===== config.mk =====
export PLATFORM = ihp-sg13g2
export DESIGN_NAME = systolic_controller
export DESIGN_NICKNAME = d
export VERILOG_FILES = /design/src/rtl/tpu_pkg.sv /design/src/rtl/systolic_controller.sv
export SDC_FILE = /design/constraint.sdc
export NUM_CORES = 1
export LEC_CHECK = 0
export CORE_MARGIN = 20
export CORE_UTILIZATION = 50
export DETAILED_ROUTE_END_ITERATION = 16
export DONT_BUFFER_PORTS = 1
export PLACE_DENSITY_LB_ADDON = 0.08
export SLEW_MARGIN = 25
export SYNTH_ARGS = -nofsm -noshare
export SYNTH_HDL_FRONTEND = slang
export SYNTH_SLANG_ARGS = --single-unit
export TNS_END_PERCENT = 20

===== constraint.sdc =====
create_clock -name clk -period 1.6 [get_ports clk]
set_input_delay 0.48 -clock clk [delete_from_list [all_inputs] [get_ports clk]]
set_output_delay 0.48 -clock clk [all_outputs]
set_load 0.05 [all_outputs]

===== src/rtl/tpu_pkg.sv =====
// Shared definitions for the systolic array sequencer: state encoding,
// operand-select codes and the skewed feed schedule.
package tpu_pkg;

  typedef enum logic [2:0] {
    ST_IDLE,
    ST_CLEAR,
    ST_FEED,
    ST_DRAIN,
    ST_CAPTURE
  } state_t;

  localparam logic [1:0] SEL_OP0  = 2'd0;
  localparam logic [1:0] SEL_OP1  = 2'd1;
  localparam logic [1:0] SEL_ZERO = 2'd2;

  localparam int FEED_STEPS = 3;

  typedef struct packed {
    logic [1:0] a0;
    logic [1:0] a1;
    logic [1:0] b0;
    logic [1:0] b1;
  } sel_t;

  localparam sel_t SEL_ALL_ZERO = '{SEL_ZERO, SEL_ZERO, SEL_ZERO, SEL_ZERO};

  // Row/column 1 lag row/column 0 by one step to form the diagonal wavefront.
  function automatic sel_t feed_sel(input logic [1:0] step);
    sel_t s;
    s = SEL_ALL_ZERO;
    case (step)
      2'd0: s = '{SEL_OP0,  SEL_ZERO, SEL_OP0,  SEL_ZERO};
      2'd1: s = '{SEL_OP1,  SEL_OP0,  SEL_OP1,  SEL_OP0};
      2'd2: s = '{SEL_ZERO, SEL_OP1,  SEL_ZERO, SEL_OP1};
      default: s = SEL_ALL_ZERO;
    endcase
    return s;
  endfunction

endpackage


===== src/rtl/systolic_controller.sv =====
// Sequencer for the 2x2 systolic array: clear / feed / drain / capture
// schedule driven by a one-cycle start, with result holding registers.
module systolic_controller
  import tpu_pkg::*;
#(
  parameter int ACC_WIDTH = 16
) (
  input  logic                        clk,
  input  logic                        rst,
  input  logic                        start,
  input  logic                        transpose_in,
  input  logic                        activation_in,
  input  logic                        accumulate,
  output logic                        busy,
  output logic                        done,
  output logic [1:0]                  a0_sel,
  output logic [1:0]                  a1_sel,
  output logic [1:0]                  b0_sel,
  output logic [1:0]                  b1_sel,
  output logic                        clear,
  output logic                        transpose,
  output logic                        activation,
  input  logic signed [ACC_WIDTH-1:0] c00_in,
  input  logic signed [ACC_WIDTH-1:0] c01_in,
  input  logic signed [ACC_WIDTH-1:0] c10_in,
  input  logic signed [ACC_WIDTH-1:0] c11_in,
  output logic signed [ACC_WIDTH-1:0] result00,
  output logic signed [ACC_WIDTH-1:0] result01,
  output logic signed [ACC_WIDTH-1:0] result10,
  output logic signed [ACC_WIDTH-1:0] result11,
  output logic                        result_valid
);

  localparam logic [1:0] LAST_STEP = 2'(FEED_STEPS - 1);

  state_t                      r_state, w_next;
  logic [1:0]                  r_step;
  logic                        r_transpose, r_activation, r_accum;
  logic                        r_done, r_valid;
  logic signed [ACC_WIDTH-1:0] r_res00, r_res01, r_res10, r_res11;
  logic                        w_accept;
  sel_t                        w_sel;

  assign w_accept = start && (r_state == ST_IDLE);

  // State register plus step counter and latched command fields
  always_ff @(posedge clk) begin
    if (rst) begin
      r_state      <= ST_IDLE;
      r_step       <= 2'd0;
      r_transpose  <= 1'b0;
      r_activation <= 1'b0;
      r_accum      <= 1'b0;
      r_done       <= 1'b0;
      r_valid      <= 1'b0;
      r_res00      <= '0;
      r_res01      <= '0;
      r_res10      <= '0;
      r_res11      <= '0;
    end else begin
      r_state <= w_next;
      r_step  <= (r_state == ST_FEED) ? r_step + 2'd1 : 2'd0;
      r_done  <= (r_state == ST_CAPTURE);
      if (w_accept) begin
        r_transpose  <= transpose_in;
        r_activation <= activation_in;
        r_accum      <= accumulate;
        r_valid      <= 1'b0;
      end
      if (r_state == ST_CAPTURE) begin
        r_res00 <= c00_in;
        r_res01 <= c01_in;
        r_res10 <= c10_in;
        r_res11 <= c11_in;
        r_valid <= 1'b1;
      end
    end
  end

  always_comb begin
    w_next = r_state;
    case (r_state)
      ST_IDLE:    if (start) w_next = ST_CLEAR;
      ST_CLEAR:   w_next = ST_FEED;
      ST_FEED:    if (r_step == LAST_STEP) w_next = ST_DRAIN;
      ST_DRAIN:   w_next = ST_CAPTURE;
      ST_CAPTURE: w_next = ST_IDLE;
      default:    w_next = ST_IDLE;
    endcase
  end

  // Zero selects outside FEED flush the PE pipeline registers
  always_comb begin
    w_sel = SEL_ALL_ZERO;
    busy  = (r_state != ST_IDLE);
    clear = (r_state == ST_CLEAR) && !r_accum;
    if (r_state == ST_FEED) w_sel = feed_sel(r_step);
  end

  assign a0_sel       = w_sel.a0;
  assign a1_sel       = w_sel.a1;
  assign b0_sel       = w_sel.b0;
  assign b1_sel       = w_sel.b1;
  assign done         = r_done;
  assign transpose    = r_transpose;
  assign activation   = r_activation;
  assign result00     = r_res00;
  assign result01     = r_res01;
  assign result10     = r_res10;
  assign result11     = r_res11;
  assign result_valid = r_valid;

endmodule


==> flow_summary_export.csv, run 1 <==
group,metric,value,unit
grt,grt_pass1_vias,2393,
cts,clock_path_buffers,2,
sta,fin_skew,0.00310,ns
floorplanning,fp-row-count,30,
grt,grt_pass1_wl,17100,um
logic_synthesis,yosys-top-cells-area,"dfrbpq_1 53%, mux2_1 18%, nor2b_1 18%, buf_16 4.0%, buf_2 1.6%",
cts,ctsHoldBuffers,0,
sta,setup_viol,0,
logic_synthesis,yosys_warnings,1,
grt,grt_use_metal2,16.3,%
placement,place_ws,0.363,ns
critical_path,worstPathArrival,1.02,ns
run_status,failed_checks,"max-fanout violations",
placement,io_buffers,0,
logic_synthesis,syn_inst,334,
layout,nets,486,
worst_hold_path,min_path_type,"input port to flip-flop",
logic_synthesis,syn_area_per_cell,20.4,um^2
cts,clkTransAtPathRegs,0.03,ns
sta,holdWs,0.280,ns
logic_synthesis,synth_common_cells,"134 x nor2b_1, 74 x dfrbpq_1, 67 x mux2_1",
critical_path,r2r_start,"r_state[2]",
sta,finalSetupTns,0,ns
layout,post-route-util,57.5,%
logic_synthesis,ys_ff_latch,74,
logic_synthesis,syn_area,6820,um^2
sta,fin_crit,1.50,ns
cts,cts_tree,"built",
critical_path,crit_required,1.12,ns
grt,grt_use_total,6.56,%
sta,drv_fanout,1,
logic_synthesis,yosysSeqAreaShare,53.2,%
job,maxCapViolCount,0,
layout,nFillCells,700,
grt,antenna_found_initial,0,
cts,cts.sinks,74,
grt,grt_max_degree,141,
critical_path,crit_path_end_kind,"output pin",
routing,wl,11800,um
routing,vias_per_cell,5.11,
run_status,outcome,"complete, but fails checks",
floorplanning,start_util,51.8,%
critical_path,crit_type,"flip-flop to output pin",
power,power_leakage,388,nW
logic_synthesis,synth_top_area_share,53.2,%
layout,multi_input_area,2680,um^2
logic_synthesis,synth_ff_type,"dfrbpq_1",
critical_path,rr_endpoint,"result00[5]",
layout,drive_gt1_share,7.69,%
cts,cts-resized-gates,0,
floorplanning,die_w,157,um
floorplanning,core_region_area,13200,um^2
cts,insertion_delay,0.33,ns
floorplanning,die_h,157,um
cts,postCtsSetupRepairBufs,0,
layout,diodes,0,
layout,final-seq-area,3630,um^2
grt,use_metal3,10.6,%
sta,rsz0062_at_grt,"false",
placement,routabilityCongestion,0.560,
sta,worst_slew_pin_slew,0.342,ns
layout,fin_area,7570,um^2
routing,drtIter0Drc,68,
sta,fin_crit_sh,94.0,%
power,power_density,536,nW/um^2
sta,maxSlewViolCount,0,
critical_path,rrSetupSlack,0.38,ns
logic_synthesis,ys_types,21,
placement,dp_hpwl,9180,um
logic_synthesis,yosysTopAreaCell,"dfrbpq_1",
cts,numCtsBuffers,17,
power,ir_drop,5.17,mV
critical_path,reg2reg_depth,5,
routing,wl_per_cell,27.6,um
routing,postRouteAntennaNets,0,
sta,max_slew_margin,86.4,%
cts,cts_root_buffer,"buf_4",
routing,vias,2193,
critical_path,critPathLaunchType,"flip-flop",
grt,grt_util_metal4,0,%
floorplanning,num_io_pins,148,
cts,htreeDepth,4,
placement,dpl_cell_area,7060,um^2
routing,dr.pass1.iters,4,
routing,drc,0,
worst_hold_path,hold_start,"rst",
sta,max_clock_freq,665,MHz
floorplanning,die-area,24600,um^2
sta,hold_viol,0,
sta,fin_ws,0.0966,ns
grt,top_usage_layer,"Metal2",
worst_hold_path,whs_path_depth,1,
grt,gr-total-overflow,0,
floorplanning,tapCellCount,0,
worst_hold_path,hold_end,"r_step[1]",
layout,syn_to_final_growth,11.1,%
logic_synthesis,yosysMostFrequentCell,"nor2b_1",
critical_path,cp_max_fo,4,
==> layout by cell type (no fill, tap or decap) <==
cell type	synthesis	final
a21oi_1	1	1
buf_1	8	18
buf_2	12	5
buf_4	0	1
buf_8	2	20
dfrbpq_1	74	73
dfrbpq_2	0	1
inv_1	5	11
inv_2	1	1
mux2_1	67	67
nand2_1	5	5
nand2b_1	1	1
nand3_1	3	3
nor2_1	3	1
nor2_2	0	2
nor2b_1	134	134
nor3_1	5	4
nor3_2	2	3
o21ai_1	1	1
or4_1	1	1
tiehi	1	74
xnor2_1	1	1
xor2_1	1	1
==> per-stage QoR <==
| step | std cells | total power [W] |
|---|---|---|
| floorplan | 407 | 0.00277 |
| global placement | 397 | 0.00275 |
| detailed placement | 397 | 0.00275 |
| CTS | 429 | 0.00409 |
| global route | 429 | 0.00418 |
| finish | 429 | 0.00406 |
==> layer usage <==
metal	wire length (um)	vias up
Metal5	0	-
Metal4	8	0
Metal3	5290	4
Metal2	6540	954
Metal1	-	1235
==> power breakdown <==
group	internal [W]	switching [W]
combinational	0.0000729	0.0000761
sequential	0.00253	0.0000405
clock	0.000827	0.000509
==> critical path, cell delays in order, from the launching register on <==
cell	delay, ns
dfrbpq_1	0.22
inv_2	0.05
nand2_1	0.07
nor3_1	0.12
buf_1	0.24
==> worst max path at each step <==
stage / start / endpoint / slack (ns)
3_3_place_gp: r_state[0] / a0_sel[1] / 0.36
2_1_floorplan: r_state[0] / b0_sel[0] / -0.12
5_1_grt: r_state[2] / clear / 0.003
3_5_place_dp: r_state[0] / a0_sel[1] / 0.36
4_1_cts: r_state[0] / a0_sel[1] / 0.006
6_report: r_state[2] / clear / 0.1
==> sequential cells by signal, summed over array words and instances (netlist names) <==
signal	count
result01	16
transpose	1
r_accum	1
r_step	2
result_valid	1
result10	16
result00	16
done	1
activation	1
r_state	3
result11	16
==> cell type report <==
cell class,count,share of cell area [%]
Timing Repair Buffer,18,2.71
Clock inverter,6,0.431
Multi-Input combinational cell,225,35.4
Clock buffer,26,6.04
Tie cell,74,7.09
Sequential cell,74,47.9
Inverter,6,0.455
==> logic make-up after synthesis <==
group	count (synthesis)	synth area share, %
and+or+nand+nor	154	20.6
xor gates and xnor gates	2	0.426
DFF	74	53.2
muxes	67	17.8
other	1	0.106
buffers and inverters	34	7.64
AOI/OAI and AO/OA	2	0.266
(Power assumes the default switching activity.)
==> run 2: changes to the inputs <==
Settings changed: ABC_AREA from default to 1.
==> flow_summary_export.csv, run 2 <==
group,metric,value,unit
grt,grt_pass1_vias,2400,
logic_synthesis,yosysMostFrequentCell,"nor2_2",
layout,diodes,0,
floorplanning,die_w,156,um
sta,holdWs,0.206,ns
critical_path,crit_type,"flip-flop to output pin",
critical_path,worstPathArrival,1.06,ns
cts,cts_root_buffer,"buf_4",
floorplanning,tapCellCount,0,
critical_path,crit_start,"r_state[1]",
power,power_leakage,394,nW
cts,numCtsBuffers,17,
floorplanning,fp-row-count,30,
run_status,outcome,"complete, but fails checks",
critical_path,critPathLaunchType,"flip-flop",
critical_path,crit_path_end,"a1_sel[1]",
worst_hold_path,hold_start,"rst",
sta,fin_crit,1.54,ns
sta,worst_slew_pin_slew,0.316,ns
run_status,failed_checks,"max-fanout violations",
sta,hold_viol,0,
cts,cts_tree,"built",
cts,insertion_delay,0.33,ns
logic_synthesis,yosysSeqAreaShare,53.4,%
sta,fin_skew,0.00227,ns
routing,vias,2269,
grt,grt_pass1_wl,17700,um
layout,fin_area,7500,um^2
critical_path,crit_required,1.12,ns
routing,vias_per_cell,5.19,
placement,dp_hpwl,9520,um
critical_path,rrSetupSlack,0.41,ns
logic_synthesis,ys_types,20,
routing,dr.pass1.iters,4,
floorplanning,num_io_pins,148,
sta,rsz0062_at_grt,"true",
sta,maxSlewViolCount,0,
layout,drive_gt1_share,43.2,%
sta,setup_viol,0,
layout,post-route-util,56.9,%
logic_synthesis,ys_ff_latch,74,
job,maxCapViolCount,0,
cts,clock_path_buffers,2,
logic_synthesis,synth_top_area_share,53.4,%
logic_synthesis,yosys-top-cells-area,"dfrbpq_1 53%, nor2_2 16%, nor3_2 12%, buf_16 4.0%, nor2_1 3.6%",
grt,grt_use_total,6.86,%
critical_path,reg2reg_depth,7,
placement,dpl_cell_area,7010,um^2
critical_path,rr_endpoint,"result11[5]",
worst_hold_path,min_path_type,"input port to flip-flop",
critical_path,r2r_start,"r_state[0]",
placement,io_buffers,0,
logic_synthesis,yosys_warnings,1,
critical_path,crit_path_end_kind,"output pin",
floorplanning,core_region_area,13200,um^2
logic_synthesis,syn_inst,339,
placement,routabilityCongestion,0.539,
floorplanning,die_h,156,um
sta,drv_fanout,1,
layout,layout_common_cells,"102 x nor2_2, 74 x tiehi, 72 x dfrbpq_1",
layout,multi_input_area,2550,um^2
logic_synthesis,synth_common_cells,"100 x nor2_2, 74 x dfrbpq_1, 49 x nor3_2",
floorplanning,die-area,24500,um^2
layout,nets,503,
sta,max_slew_margin,87.4,%
sta,max_clock_freq,648,MHz
floorplanning,start_util,51.5,%
power,power_density,528,nW/um^2
layout,nFillCells,714,
cts,clkTransAtPathRegs,0.03,ns
logic_synthesis,yosysTopAreaCell,"dfrbpq_1",
layout,final_common_cell,"nor2_2",
sta,fin_crit_sh,96.4,%
routing,postRouteAntennaNets,0,
grt,antenna_found_initial,0,
logic_synthesis,syn_area_per_cell,20.0,um^2
placement,dp.cells,412,
logic_synthesis,synth_ff_type,"dfrbpq_1",
power,power,0.00396,W
grt,gr-total-overflow,0,
routing,wl_per_cell,27.6,um
grt,grt_max_degree,71,
logic_synthesis,syn_area,6780,um^2
power,ir_drop,7.78,mV
layout,layoutNonFillerInstCount,437,
layout,final-seq-area,3630,um^2
critical_path,cp_max_fo,3,
routing,drc,0,
routing,wl,12100,um
layout,syn_to_final_growth,10.5,%
cts,htreeDepth,4,
routing,drtIter0Drc,82,
cts,cts.sinks,74,
==> run 2: changes by cell type in the layout (fill, tap and decap cells not counted), moves of 2 or more <==
| cell | change |
|---|---|
| nor3_1 | +13 |
| nor2_2 | +100 |
| nor3_2 | +47 |
| inv_1 | +4 |
| nor2b_1 | -131 |
| nand2b_1 | +2 |
| nand2_2 | +4 |
| mux2_1 | -67 |
| nand4_1 | +3 |
| buf_2 | +2 |
| nor2_1 | +31 |
==> run 2: what timing repair did <==
action,CTS,global route
setup buffers,0,2
endpoints found under the setup margin,7,7
pin swaps,0,4
gates resized for setup,5,6
hold buffers,0,0
==> run 2: kinds of logic (layout without fill, tap and decap cells) <==
logic type      count (synthesis)  after routing  synth area share (%)
other cells                     1             74                 0.107
simple gates                  223            223                  36.8
compound gates                  2              2                 0.267
xor+xnor                        1              1                 0.214
flops                          74             74                  53.4
buf+inv                        38             63                  9.20
==> run 2: how the worst min path moves through the flow <==
stage | endpoint | slack, ns | cells after the start
3_3_place_gp | r_state[2] | 0.30 | 2
6_report | result10[2] | 0.21 | 1
3_5_place_dp | r_state[2] | 0.31 | 2
5_1_grt | result01[3] | 0.20 | 1
4_1_cts | result01[2] | 0.21 | 1
2_1_floorplan | r_step[0] | 0.27 | 1
==> run 2: per-layer routing <==
layer,wire (um),vias to the layer above,share of wire [%],GRT usage (%)
Metal1,-,1261,-,-
Metal2,6540,982,54,17.3
Metal3,5440,26,45,10.9
Metal4,92,0,0.76,0
Metal5,0,-,0,0
==> run 2: worst max-delay path, cell delays in order, from the launching register on <==
cell and delay, ns:
dfrbpq_2 0.20, inv_2 0.04, nor3_2 0.16, nand2_2 0.09, nor2_2 0.09, nor2_2 0.05, buf_8 0.11
==> run 2: final cells by class <==
class / instances / area share (%)
sequential: 74 / 48.4
timing repair buffer: 28 / 3.75
tie: 74 / 7.17
multi-input combinational: 226 / 34.0
clock inverter: 6 / 0.436
inverter: 12 / 0.992
clock buffer: 17 / 5.23
==> run 2: power breakdown <==
part           internal, W  switching, W
logic            0.0000326     0.0000731
clock network     0.000764      0.000494
registers          0.00254     0.0000530
==> run 2: metrics by stage <==
step	setup TNS (ns)	setup WS (ns)
2_1_floorplan	-0.0244	-0.0244
3_3_place_gp	0	0.355
3_5_place_dp	0	0.307
4_1_cts	-0.0335	-0.0168
5_1_grt	-0.0112	-0.00565
6_report	0	0.0573
==> run 3: changes to the inputs <==
Settings changed: CTS_BUF_LIST from default to sg13g2_buf_4 sg13g2_buf_8, SETUP_SLACK_MARGIN from default to 0.3.
==> flow_summary_export.csv, run 3 (synthesis gave the netlist of run 2 again) <==
group,metric,value,unit
cts,cts.sinks,74,
layout,layoutNonFillerInstCount,442,
routing,vias_per_cell,5.18,
grt,grt_pass1_vias,2406,
critical_path,crit_family,"simple AND/OR/NAND/NOR gates",
placement,routabilityCongestion,0.539,
sta,fin_skew,0.00212,ns
critical_path,reg2reg_depth,9,
cts,numCtsBuffers,17,
routing,drt-metal2-wl,6600,um
grt,grt_use_total,6.86,%
layout,syn_to_final_growth,11.4,%
critical_path,crit_chain,"inv_2 -> nor3_2 -> nand2_2 -> nor2_2 -> nor2_2 -> buf_8",
routing,wl_per_cell,27.5,um
sta,hold_viol,0,
sta,rsz0062_at_grt,"true",
critical_path,crit_path_end,"a1_sel[1]",
floorplanning,num_io_pins,148,
floorplanning,die_h,156,um
critical_path,cp_slowest_cell,"dfrbpq_2",
sta,drv_fanout,1,
critical_path,r2r_start,"r_state[1]",
layout,diodes,0,
run_status,failed_checks,"max-fanout violations",
routing,vias,2288,
grt,grt_max_degree,71,
sta,worst_slew_pin_slew,0.270,ns
power,power_density,525,nW/um^2
critical_path,rr_endpoint,"result11[5]",
floorplanning,fp-row-count,30,
power,ir_drop,7.87,mV
cts,clkTransAtPathRegs,0.03,ns
placement,dp.cells,412,
placement,io_buffers,0,
critical_path,critPathLaunchType,"flip-flop",
layout,post-route-util,57.4,%
placement,dp_hpwl,9520,um
worst_hold_path,min_path_type,"input port to flip-flop",
routing,route.metal3.wl,5480,um
routing,drtIter0Drc,67,
critical_path,max_stage_delay,0.19,ns
sta,fin_crit_sh,95.8,%
critical_path,worst-path-stages,6,
power,power_leakage,391,nW
floorplanning,tapCellCount,0,
critical_path,cp_max_fo,3,
layout,nets,508,
sta,fin_crit,1.53,ns
grt,gr-total-overflow,0,
critical_path,worstPathArrival,1.05,ns
sta,maxSlewViolCount,0,
cts,insertion_delay,0.33,ns
layout,final_common_cell,"nor2_2",
grt,grt_pass1_wl,17700,um
sta,max_slew_margin,89.2,%
run_status,outcome,"complete, but fails checks",
sta,setup_viol,0,
floorplanning,die-area,24500,um^2
cts,htreeDepth,4,
floorplanning,start_util,51.5,%
grt,antenna_found_initial,0,
critical_path,rrSetupSlack,0.35,ns
layout,layout_common_cells,"103 x nor2_2, 74 x tiehi, 72 x dfrbpq_1",
critical_path,crit_path_end_kind,"output pin",
routing,wl_metal4,94,um
critical_path,crit_top_cell,"nor2_2",
routing,dr.pass1.iters,4,
floorplanning,core_region_area,13200,um^2
critical_path,crit_type,"flip-flop to output pin",
sta,max_clock_freq,653,MHz
cts,cts_tree,"built",
critical_path,crit_start,"r_state[1]",
routing,wl,12200,um
critical_path,cp.buffers_inverters,2,
floorplanning,die_w,156,um
critical_path,crit_required,1.12,ns
cts,clock_path_buffers,2,
cts,cts_root_buffer,"buf_4",
layout,drive_gt1_share,43.7,%
job,maxCapViolCount,0,
routing,drc,0,
routing,postRouteAntennaNets,0,
## run 3: per-stage QoR
stage	setup WS (ns)	area, um^2	TNS, ns	hold slack (ns)	total power [W]
finish	0.0677	7560	0	0.206	0.00397
global route	0.00448	7560	0	0.198	0.00409
CTS	0.0489	7500	0	0.214	0.00400
detailed placement	0.307	7010	0	0.310	0.00272
floorplan	-0.0244	7350	-0.0244	0.274	0.00273
global placement	0.355	7010	0	0.296	0.00272
## run 3: how the worst min path moves through the flow
stage,from,slack [ns],cells past startpoint,endpoint
2_1_floorplan,r_step[0],0.27,1,r_step[0]
3_3_place_gp,r_state[1],0.30,2,r_state[2]
3_5_place_dp,r_state[1],0.31,2,r_state[2]
4_1_cts,rst,0.21,1,result01[2]
5_1_grt,rst,0.20,1,result01[3]
6_report,rst,0.21,1,result10[2]
## run 3: what timing repair did
item	CTS	global route
pin swaps	4	3
setup buffers	2	5
gates resized for setup	11	6
setup endpoints to repair	10	23
hold buffers	0	0
## run 3: report_power, final
group	total, W	switching [W]	internal [W]
sequential	0.00259	0.0000530	0.00254
clock	0.00126	0.000491	0.000764
combinational	0.000116	0.0000769	0.0000394
total	0.00397	0.000621	0.00335
## run 3: layout make-up
| type | count | area, um^2 |
|---|---|---|
| inverters | 12 | 76.2 |
| clock buffers | 17 | 392 |
| fillers | 714 | 5620 |
| tie cells | 74 | 537 |
| multi-input cells | 226 | 2560 |
| repair buffers | 33 | 334 |
| flip-flops and latches | 74 | 3630 |
| clock inverters | 6 | 32.7 |
## run 3: worst register-to-register path: cells and delay by family (launching register included)
family	cells	stage delay, ns
buffers and inverters	5	0.58
and+or+nand+nor	4	0.36
DFF	1	0.19
## run 3: metal layers
metal	part of all wire, %	global-route usage, %	up-vias
Metal3	45	10.9	17
Metal4	0.77	0	0
Metal2	54	17.3	1000
Metal5	0	0	-
Metal1	-	-	1271
